===== src/rtl/ram_read_scanner.sv =====
`default_nettype none
// ============================================================================
// Module  : ram_read_scanner
// Brief   : Sweeps the RAM read address (timed or single-step) and presents
//           an aligned, settled address/data pair for display.
// Revision: 1.0 - initial release
// ============================================================================
module ram_read_scanner #(
  parameter int ADDR_WIDTH  = 5,
  parameter int DATA_WIDTH  = 4,
  parameter int TICK_CYCLES = 67_108_864,
  parameter int RD_LATENCY  = 1
) (
  input  logic                  clk,
  input  logic                  reset,
  input  logic                  run,
  input  logic                  step,
  output logic [ADDR_WIDTH-1:0] rd_addr,
  input  logic [DATA_WIDTH-1:0] rd_data,
  output logic [ADDR_WIDTH-1:0] disp_addr,
  output logic [DATA_WIDTH-1:0] disp_data,
  output logic                  disp_valid,
  output logic                  sweep_done
);

  localparam int                    TIMER_W     = $clog2(TICK_CYCLES);
  localparam logic [TIMER_W-1:0]    TIMER_LAST  = TIMER_W'(TICK_CYCLES - 1);
  localparam int                    SETTLE_W    = $clog2(RD_LATENCY + 2);
  localparam logic [SETTLE_W-1:0]   SETTLE_INIT = SETTLE_W'(RD_LATENCY + 1);
  localparam logic [ADDR_WIDTH-1:0] ADDR_MAX    = '1;

  logic [TIMER_W-1:0]                     timer_q, timer_d;
  logic [SETTLE_W-1:0]                    settle_q, settle_d;
  logic                                   step_prev_q, step_prev_d;
  logic [ADDR_WIDTH-1:0]                  rd_addr_q, rd_addr_d;
  logic [RD_LATENCY-1:0][ADDR_WIDTH-1:0]  addr_pipe_q, addr_pipe_d;
  logic [ADDR_WIDTH-1:0]                  disp_addr_q, disp_addr_d;
  logic [DATA_WIDTH-1:0]                  disp_data_q, disp_data_d;
  logic                                   sweep_done_q, sweep_done_d;
  logic                                   advance;

  always_comb begin
    advance      = 1'b0;
    timer_d      = '0;
    step_prev_d  = step;
    rd_addr_d    = rd_addr_q;
    sweep_done_d = 1'b0;
    settle_d     = (settle_q != '0) ? settle_q - SETTLE_W'(1) : '0;

    // Run gates the step edge; a falling run in the terminal cycle cancels the tick.
    if (run) begin
      if (timer_q == TIMER_LAST) begin
        advance = 1'b1;
      end else begin
        timer_d = timer_q + TIMER_W'(1);
      end
    end else begin
      advance = step && !step_prev_q;
    end

    if (advance) begin
      rd_addr_d    = rd_addr_q + ADDR_WIDTH'(1);
      sweep_done_d = (rd_addr_q == ADDR_MAX);
      settle_d     = SETTLE_INIT;
    end

    addr_pipe_d[0] = rd_addr_q;
    for (int i = 1; i < RD_LATENCY; i++) begin
      addr_pipe_d[i] = addr_pipe_q[i-1];
    end
    disp_addr_d = addr_pipe_q[RD_LATENCY-1];
    disp_data_d = rd_data;
  end

  always_ff @(posedge clk or negedge reset) begin
    if (!reset) begin
      timer_q      <= '0;
      settle_q     <= SETTLE_INIT;
      step_prev_q  <= 1'b1;
      rd_addr_q    <= '0;
      addr_pipe_q  <= '0;
      disp_addr_q  <= '0;
      disp_data_q  <= '0;
      sweep_done_q <= 1'b0;
    end else begin
      timer_q      <= timer_d;
      settle_q     <= settle_d;
      step_prev_q  <= step_prev_d;
      rd_addr_q    <= rd_addr_d;
      addr_pipe_q  <= addr_pipe_d;
      disp_addr_q  <= disp_addr_d;
      disp_data_q  <= disp_data_d;
      sweep_done_q <= sweep_done_d;
    end
  end

  assign rd_addr    = rd_addr_q;
  assign disp_addr  = disp_addr_q;
  assign disp_data  = disp_data_q;
  assign disp_valid = (settle_q == '0);
  assign sweep_done = sweep_done_q;

endmodule
`default_nettype wire


===== config.mk =====
export PLATFORM = asap7
export DESIGN_NAME = ram_read_scanner
export DESIGN_NICKNAME = d
export VERILOG_FILES = /design/src/rtl/ram_read_scanner.sv
export SDC_FILE = /design/constraint.sdc
export NUM_CORES = 1
export LEC_CHECK = 0
export BUFFER_PORTS_ARGS = -buffer_cell BUFx2_ASAP7_75t_R
export CAP_MARGIN = 40
export CORE_MARGIN = 1.2
export CORE_UTILIZATION = 45
export CORNER = WC
export CTS_CLUSTER_SIZE = 24
export DETAILED_ROUTE_END_ITERATION = 7
export GPL_TIMING_DRIVEN = 0
export PLACE_DENSITY = 0.69
export RECOVER_POWER = 100
export SLEW_MARGIN = 25
export SYNTH_ARGS = -nofsm -noshare
export SYNTH_HDL_FRONTEND = slang
export SYNTH_SLANG_ARGS = --single-unit

===== constraint.sdc =====
# times in ps, capacitances in fF
create_clock -name clk -period 432 [get_ports clk]
set_clock_uncertainty 5 [all_clocks]
set_input_delay 43.2 -clock clk [delete_from_list [all_inputs] [get_ports clk]]
set_output_delay 43.2 -clock clk [all_outputs]
set_load 1 [all_outputs]

==> impl_table.tex, run 1 <==
\begin{tabular}{lr}
\hline
Metric & Value \\
\hline
\multicolumn{2}{l}{\textbf{Run status}} \\
\quad Run status & finished, violations left \\
\quad Failing checks & setup timing \\
\multicolumn{2}{l}{\textbf{Worst setup path}} \\
\quad CP Cell Sequence & OR4x1 -> OR4x1 -> OR5x1 -> AO21x2 -> XNOR2x1 \\
\quad Source of the worst register-to-register timing path & timer\_q[1] \\
\quad Critical path capture point type & flop \\
\quad FF-to-FF End & rd\_addr[4] \\
\quad Cell mode on critical path & OR4x1 \\
\quad Class of the most critical setup path & reg2reg \\
\quad CP delay by family, top & simple AND/OR/NAND/NOR gates \\
\quad Endpoint arrival time on the critical path & 525 ps \\
\quad Worst EP required & 484 ps \\
\quad Highest net fanout along the worst path & 5 \\
\quad Setup slack, reg-to-reg & -41 ps \\
\quad Maximum cell stage delay along the critical path & 108 ps \\
\quad R2r worst-path depth & 5 \\
\quad Startpoint type of the worst setup path & flop \\
\quad Buf/Inv on CP & 0 \\
\quad Critical-path cell with the highest stage delay & DFFASRHQNx1 \\
\multicolumn{2}{l}{\textbf{Clock tree}} \\
\quad Worst-case clock buffer depth & 2 \\
\quad Worst-Skew Late Latency & 85 ps \\
\quad Clock transition at the register clock pins on the worst setup and hold paths after CTS & 67 ps \\
\quad Clk sink count & 49 \\
\quad Number of buffers created by CTS & 5 \\
\quad Root buf cell & BUFx2 \\
\quad H-Tree Depth & 2 \\
\quad Clock tree from TritonCTS & built \\
\multicolumn{2}{l}{\textbf{Synthesis}} \\
\quad Flip-flop and latch count after synthesis & 49 \\
\quad Most common flop cell mapped by yosys & DFFASRHQNx1 \\
\quad Mapped Avg Cell Area & 0.170 um2 \\
\quad Proportion of synthesized chip area in sequential cells & 62.4\% \\
\quad Count of different cell masters after synthesis & 21 \\
\quad Post-synth design cell area & 29.8 um2 \\
\quad Synthesized instance count & 175 \\
\quad Fraction of synthesis flops using an asynchronous set or reset pin & 100\% \\
\quad Warnings from Yosys & 1 \\
\multicolumn{2}{l}{\textbf{Power}} \\
\quad Maximum vdd ir drop & 1580 uV \\
\quad Part of the power in combinational logic & 23.8\% \\
\quad Total power density per cell area & 5260 mW/mm2 \\
\quad Pleak & 358 nW \\
\quad Share of total power consumed by net switching & 32.4\% \\
\quad Clock power frac & 22.5\% \\
\quad Total design power & 0.000207 W \\
\quad Internal Dissipation & 0.000139 W \\
\quad Switching power summed over all nets & 0.0000668 W \\
\quad Seq pwr share & 53.8\% \\
\multicolumn{2}{l}{\textbf{STA}} \\
\quad Number of hold violations in the final report & 0 \\
\quad Final period util & 110\% \\
\quad Clock period minus final worst setup slack & 473 ps \\
\quad Actual slew at the worst max-slew pin & 120 ps \\
\quad Setup repair after global routing missed its margin & true \\
\quad Setup slack of the critical path after layout & -41.2 ps \\
\quad Fmax & 2110 MHz \\
\quad Slew margin rel. & 62.4\% \\
\quad Total setup violations reported at the end of the flow & 16 \\
\quad Final-report max-slew violation count & 0 \\
\multicolumn{2}{l}{\textbf{Drt}} \\
\quad Final routed wire length divided by cell count & 1.41 um \\
\quad Final antenna-violating net count & 0 \\
\quad 1st-pass router iterations & 4 \\
\quad Per-cell via count in the routed design & 5.54 \\
\quad Total wire length & 501 um \\
\quad Drt initial violations & 36 \\
\quad DR vias & 1965 \\
\quad Remaining routing DRC violations & 0 \\
\multicolumn{2}{l}{\textbf{Global route}} \\
\quad Wire length of the first global-routing pass & 816 um \\
\quad Pin count of the biggest net entering global routing & 19 \\
\quad Overflow left after global routing & 0 \\
\quad GR Util All Layers & 5.68\% \\
\quad Number of global-route vias before repair & 1855 \\
\multicolumn{2}{l}{\textbf{Placement}} \\
\quad RePlAce Congestion & 0.543 \\
\quad Port buffer count & 22 \\
\quad Cell count after placement & 305 \\
\quad Detailed Place HPWL & 337 um \\
\multicolumn{2}{l}{\textbf{Die}} \\
\quad Area of the core & 63.0 um2 \\
\quad Area of the die & 111 um2 \\
\quad Row Count & 29 \\
\quad Initial Util & 47.2\% \\
\quad Io pins & 24 \\
\quad Horizontal die dimension & 10.5 um \\
\quad Die boundary height & 10.5 um \\
\multicolumn{2}{l}{\textbf{Flow run}} \\
\quad Max Cap Viol & 0 \\
\multicolumn{2}{l}{\textbf{Finish}} \\
\quad Most common cell after layout, fill and taps aside & BUFx2 \\
\quad Layout cell share with drive strength beyond 1 & 34.0\% \\
\quad Final Non-Filler Cells & 355 \\
\quad Final net count & 304 \\
\quad Synthesis-to-finish area growth & 31.9\% \\
\quad Area of the multi-input gates & 9.89 um2 \\
\quad Top library cells by usage in the layout, fill and taps aside & BUFx2, DFFASRHQNx1, TIEHIx1 \\
\quad Count of inserted antenna diode cells & 0 \\
\quad Number of inserted filler cells in the final layout & 349 \\
\quad Area taken by flip-flops and latches & 18.6 um2 \\
\multicolumn{2}{l}{\textbf{Min path}} \\
\quad Startpoint of the lowest-slack hold path & run \\
\quad Worst hold path type & in2reg \\
\quad Hold-critical path endpoint & timer\_q[3] \\
\quad Hold Path Cell Cnt & 3 \\
\hline
\end{tabular}
## tightest hold or removal path, stage by stage
cell and delay [ps]:
BUFx2 23, BUFx2 39, AND3x1 28
## worst max-delay path by stage
stage                        to  slack, ps  startpoint  cells past startpoint
finish               rd_addr[4]        -41  timer_q[1]                      5
global route         rd_addr[4]        -54  timer_q[1]                      5
CTS                  rd_addr[4]        -33  timer_q[0]                      5
detailed placement  timer_q[20]        -61  timer_q[3]                      6
global placement    timer_q[20]        -61  timer_q[3]                      6
floorplan           timer_q[20]        -36  timer_q[3]                      6
## metrics by stage
step	TNS, ps	area, um2	util (%)	hold WS [ps]	setup slack, ps
6_report	-403	39.3	62.3	7.43	-41.2
5_1_grt	-580	39.3	62.3	0.999	-53.8
4_1_cts	-301	39.2	62.2	2.27	-32.5
3_5_place_dp	-635	35.7	56.7	45.1	-60.7
3_3_place_gp	-605	35.2	55.9	45.0	-60.7
2_1_floorplan	-238	31.9	-	-4.64	-36.0
## registers in the layout (all words and copies together) (netlist names)
signal / flops
timer_q: 26
addr_pipe_q: 5
disp_addr: 5
rd_addr: 5
disp_data: 4
settle_q: 2
step_prev_q: 1
sweep_done: 1
## routing by layer
| metal | vias to the layer above | GRT usage (%) | routed length [um] |
|---|---|---|---|
| M4 | 24 | 1.94 | 33 |
| M3 | 94 | 12.0 | 269 |
| M5 | 0 | 2.43 | 22 |
| M1 | 751 | - | - |
| M2 | 1096 | 11.3 | 176 |
| M7 | - | 0 | 0 |
| M6 | 0 | 0 | 0 |
## synth_stat cells (all sizes together), types with 2 or more instances
cell        n  area (um2)
OR5         2       0.233
AND3       19        1.66
XOR2        4       0.642
XNOR2       5       0.875
INV        22       0.962
AOI21       2       0.233
BUF         5       0.379
NAND2      15        1.31
DFFASRHQN  49        18.6
AND2        7       0.612
OR2         7       0.612
OR4         6       0.612
OR3        17        1.49
AO21        4       0.350
OAI21       6       0.700
## power by group through the flow
stage / Clock, W / Sequential [W] / Combinational [W]
6_report: 0.0000464 / 0.000111 / 0.0000491
5_1_grt: 0.0000496 / 0.000112 / 0.0000532
4_1_cts: 0.0000472 / 0.000111 / 0.0000509
3_5_place_dp: 0 / 0.000114 / 0.0000476
3_3_place_gp: 0 / 0.000114 / 0.0000458
2_1_floorplan: 0 / 0.000113 / 0.0000281
## area by class of cell
class / count / area share, %
Buffer: 5 / 1.11
Sequential cell: 49 / 47.3
Timing Repair Buffer: 66 / 12.6
Clock buffer: 6 / 1.11
Multi-Input combinational cell: 98 / 25.2
Tie cell: 49 / 5.46
Clock inverter: 2 / 0.446
Inverter: 22 / 2.45
Tap cell: 58 / 4.31
## logic make-up after synthesis
| kind of cell | share of synthesized area (%) |
|---|---|
| compound gates | 5.05 |
| xor+xnor | 5.10 |
| buf+inv | 4.51 |
| flops | 62.4 |
| other cells | 0.147 |
| simple gates | 22.8 |
## repair_timing
item	in CTS	in global routing
setup buffers	18	5
hold buffers	19	0
endpoints found under the hold margin	40	0
pin swaps	14	9
gates resized for setup	5	3
endpoints found under the setup margin	18	19
No activity file was read; power rests on OpenSTA's default activity.
==> run 2: changes to the inputs <==
--- a/config.mk
+++ b/config.mk
@@ -8,13 +8,14 @@
 export BUFFER_PORTS_ARGS = -buffer_cell BUFx2_ASAP7_75t_R
 export CAP_MARGIN = 40
 export CORE_MARGIN = 1.2
-export CORE_UTILIZATION = 45
+export CORE_UTILIZATION = 30
 export CORNER = WC
 export CTS_CLUSTER_SIZE = 24
 export DETAILED_ROUTE_END_ITERATION = 7
 export GPL_TIMING_DRIVEN = 0
-export PLACE_DENSITY = 0.69
+export PLACE_DENSITY = 0.51
 export RECOVER_POWER = 100
+export SETUP_SLACK_MARGIN = 10.0
 export SLEW_MARGIN = 25
 export SYNTH_ARGS = -nofsm -noshare
 export SYNTH_HDL_FRONTEND = slang
==> impl_table.tex, run 2 (same netlist as run 1, synthesis figures left out) <==
\begin{tabular}{lr}
\hline
Metric & Value \\
\hline
\multicolumn{2}{l}{\textbf{Die}} \\
\quad Area of the core & 96.1 um2 \\
\quad Io pins & 24 \\
\quad Horizontal die dimension & 12.4 um \\
\quad Row Count & 36 \\
\quad Area of the die & 153 um2 \\
\quad Initial Util & 31.0\% \\
\quad Die boundary height & 12.4 um \\
\multicolumn{2}{l}{\textbf{Power}} \\
\quad Maximum vdd ir drop & 1890 uV \\
\quad Total power density per cell area & 5140 mW/mm2 \\
\quad Pleak & 386 nW \\
\multicolumn{2}{l}{\textbf{Worst setup path}} \\
\quad Setup slack, reg-to-reg & -39 ps \\
\quad CP Cell Sequence & OR4x1 -> OR4x1 -> BUFx6f -> OR3x1 -> XOR2x2 -> AND2x2 \\
\quad Cell mode on critical path & OR4x1 \\
\quad Class of the most critical setup path & reg2reg \\
\quad Highest net fanout along the worst path & 5 \\
\quad Critical path capture point type & flop \\
\quad CP delay by family, top & simple AND/OR/NAND/NOR gates \\
\quad Source of the worst register-to-register timing path & timer\_q[4] \\
\quad Worst EP required & 488 ps \\
\quad Buf/Inv on CP & 1 \\
\quad Endpoint arrival time on the critical path & 527 ps \\
\quad Launch point of the worst path & timer\_q[4] \\
\quad Maximum cell stage delay along the critical path & 116 ps \\
\quad Startpoint type of the worst setup path & flop \\
\quad Critical-path cell with the highest stage delay & DFFASRHQNx1 \\
\multicolumn{2}{l}{\textbf{Drt}} \\
\quad Remaining routing DRC violations & 0 \\
\quad Final antenna-violating net count & 0 \\
\quad Total wire length & 504 um \\
\quad Final routed wire length divided by cell count & 1.32 um \\
\quad Routed length on M4 & 23 um \\
\quad Drt initial violations & 31 \\
\quad DR vias & 1969 \\
\quad Per-cell via count in the routed design & 5.15 \\
\quad 1st-pass router iterations & 4 \\
\quad Total length of routed M3 wires & 250 um \\
\quad M2 WL & 214 um \\
\multicolumn{2}{l}{\textbf{Finish}} \\
\quad Register with the most flip-flops & timer\_q \\
\quad Count of inserted antenna diode cells & 0 \\
\quad Synthesis-to-finish area growth & 38.1\% \\
\quad Final net count & 317 \\
\quad Most common cell after layout, fill and taps aside & BUFx2 \\
\quad Top library cells by usage in the layout, fill and taps aside & BUFx2, DFFASRHQNx1, TIEHIx1 \\
\quad Flip-flop count of the largest register after layout & 26 \\
\quad Final Non-Filler Cells & 382 \\
\quad Layout cell share with drive strength beyond 1 & 36.5\% \\
\multicolumn{2}{l}{\textbf{STA}} \\
\quad Clock period minus final worst setup slack & 471 ps \\
\quad Actual slew at the worst max-slew pin & 125 ps \\
\quad Setup slack of the critical path after layout & -39.1 ps \\
\quad Slew margin rel. & 60.9\% \\
\quad Fmax & 2120 MHz \\
\quad Setup repair after global routing missed its margin & true \\
\quad Final-report max-slew violation count & 0 \\
\quad Final period util & 109\% \\
\quad Worst hold slack across all endpoints & 12.9 ps \\
\quad Total setup violations reported at the end of the flow & 18 \\
\quad Number of hold violations in the final report & 0 \\
\multicolumn{2}{l}{\textbf{Clock tree}} \\
\quad Clk sink count & 49 \\
\quad Worst-Skew Late Latency & 89 ps \\
\quad Root buf cell & BUFx2 \\
\quad Clock transition at the register clock pins on the worst setup and hold paths after CTS & 79 ps \\
\quad Clock tree from TritonCTS & built \\
\quad H-Tree Depth & 2 \\
\quad Worst-case clock buffer depth & 2 \\
\quad Number of buffers created by CTS & 5 \\
\multicolumn{2}{l}{\textbf{Global route}} \\
\quad Pin count of the biggest net entering global routing & 20 \\
\quad Number of global-route vias before repair & 1807 \\
\quad Overflow left after global routing & 0 \\
\quad Wire length of the first global-routing pass & 840 um \\
\quad GR Util All Layers & 4.27\% \\
\multicolumn{2}{l}{\textbf{Placement}} \\
\quad Worst setup timing slack at the placement stage & -67.7 ps \\
\quad Cell count after placement & 319 \\
\quad RePlAce Congestion & 0.511 \\
\quad Detailed Place HPWL & 340 um \\
\quad Port buffer count & 22 \\
\multicolumn{2}{l}{\textbf{Min path}} \\
\quad Startpoint of the lowest-slack hold path & rd\_data[1] \\
\quad Worst hold path type & in2reg \\
\multicolumn{2}{l}{\textbf{Flow run}} \\
\quad Max Cap Viol & 0 \\
\multicolumn{2}{l}{\textbf{Run status}} \\
\quad Failing checks & setup timing \\
\quad Run status & finished, violations left \\
\hline
\end{tabular}
[run 2: worst paths after layout]
kind / endpoint / cells after the start
setup / recovery: timer_q[20] / 6
hold / removal: disp_data[1] / 4
setup reg to reg: timer_q[20] / 6
hold reg to reg: disp_addr[3] / 1
max in group asynchronous: step_prev_q / 6
min in group asynchronous: disp_addr[4] / 5
[run 2: repair_timing]
item                                    CTS  global route
setup buffers                            21            14
cloned                                    0             0
hold buffers                             20             1
pin swaps                                18            18
endpoints found under the setup margin   22            22
hold endpoints to repair                 28             3
gates resized for setup                  14             4
[run 2: cell type report]
type | instances | area (um2)
clock buffers | 5 | 0.365
flip-flops and latches | 49 | 18.6
inverters | 22 | 0.962
multi-input cells | 98 | 9.87
clock inverters | 3 | 0.510
plain buffers | 4 | 0.365
fillers | 508 | 55.0
tie cells | 49 | 2.14
well taps | 72 | 2.10
repair buffers | 80 | 6.21
[run 2: report_power, final]
group,switching [W],leakage [nW],internal [W]
Clock,0.0000372,9.79,0.0000135
Combinational,0.0000257,273,0.0000239
Sequential,0.00000778,103,0.000103
Total,0.0000707,386,0.000140
[run 2: stage by stage]
step                      total power [W]  util [%]  setup TNS (ps)  area, um2
after global placement           0.000160      37.1            -702       35.6
after CTS                        0.000215      42.0            -377       40.4
after global routing             0.000222      42.8            -595       41.1
after floorplan                  0.000141         -            -238       31.9
after detailed placement         0.000161      37.5            -726       36.0
final                            0.000211      42.8            -468       41.1
[run 2: worst register-to-register path, delay by kind of cell (launching register included)]
family	cells	stage delay, ps
AND/OR/NAND/NOR	4	228
flip-flops	1	116
XOR/XNOR	1	56
buffers and inverters	1	39
[run 2: layer usage]
layer / global-route usage, % / share of wire (%)
M2: 9.67 / 42
M7: 0 / 0
M5: 1.63 / 3.0
M6: 0 / 0
M3: 8.43 / 50
M4: 1.21 / 4.6
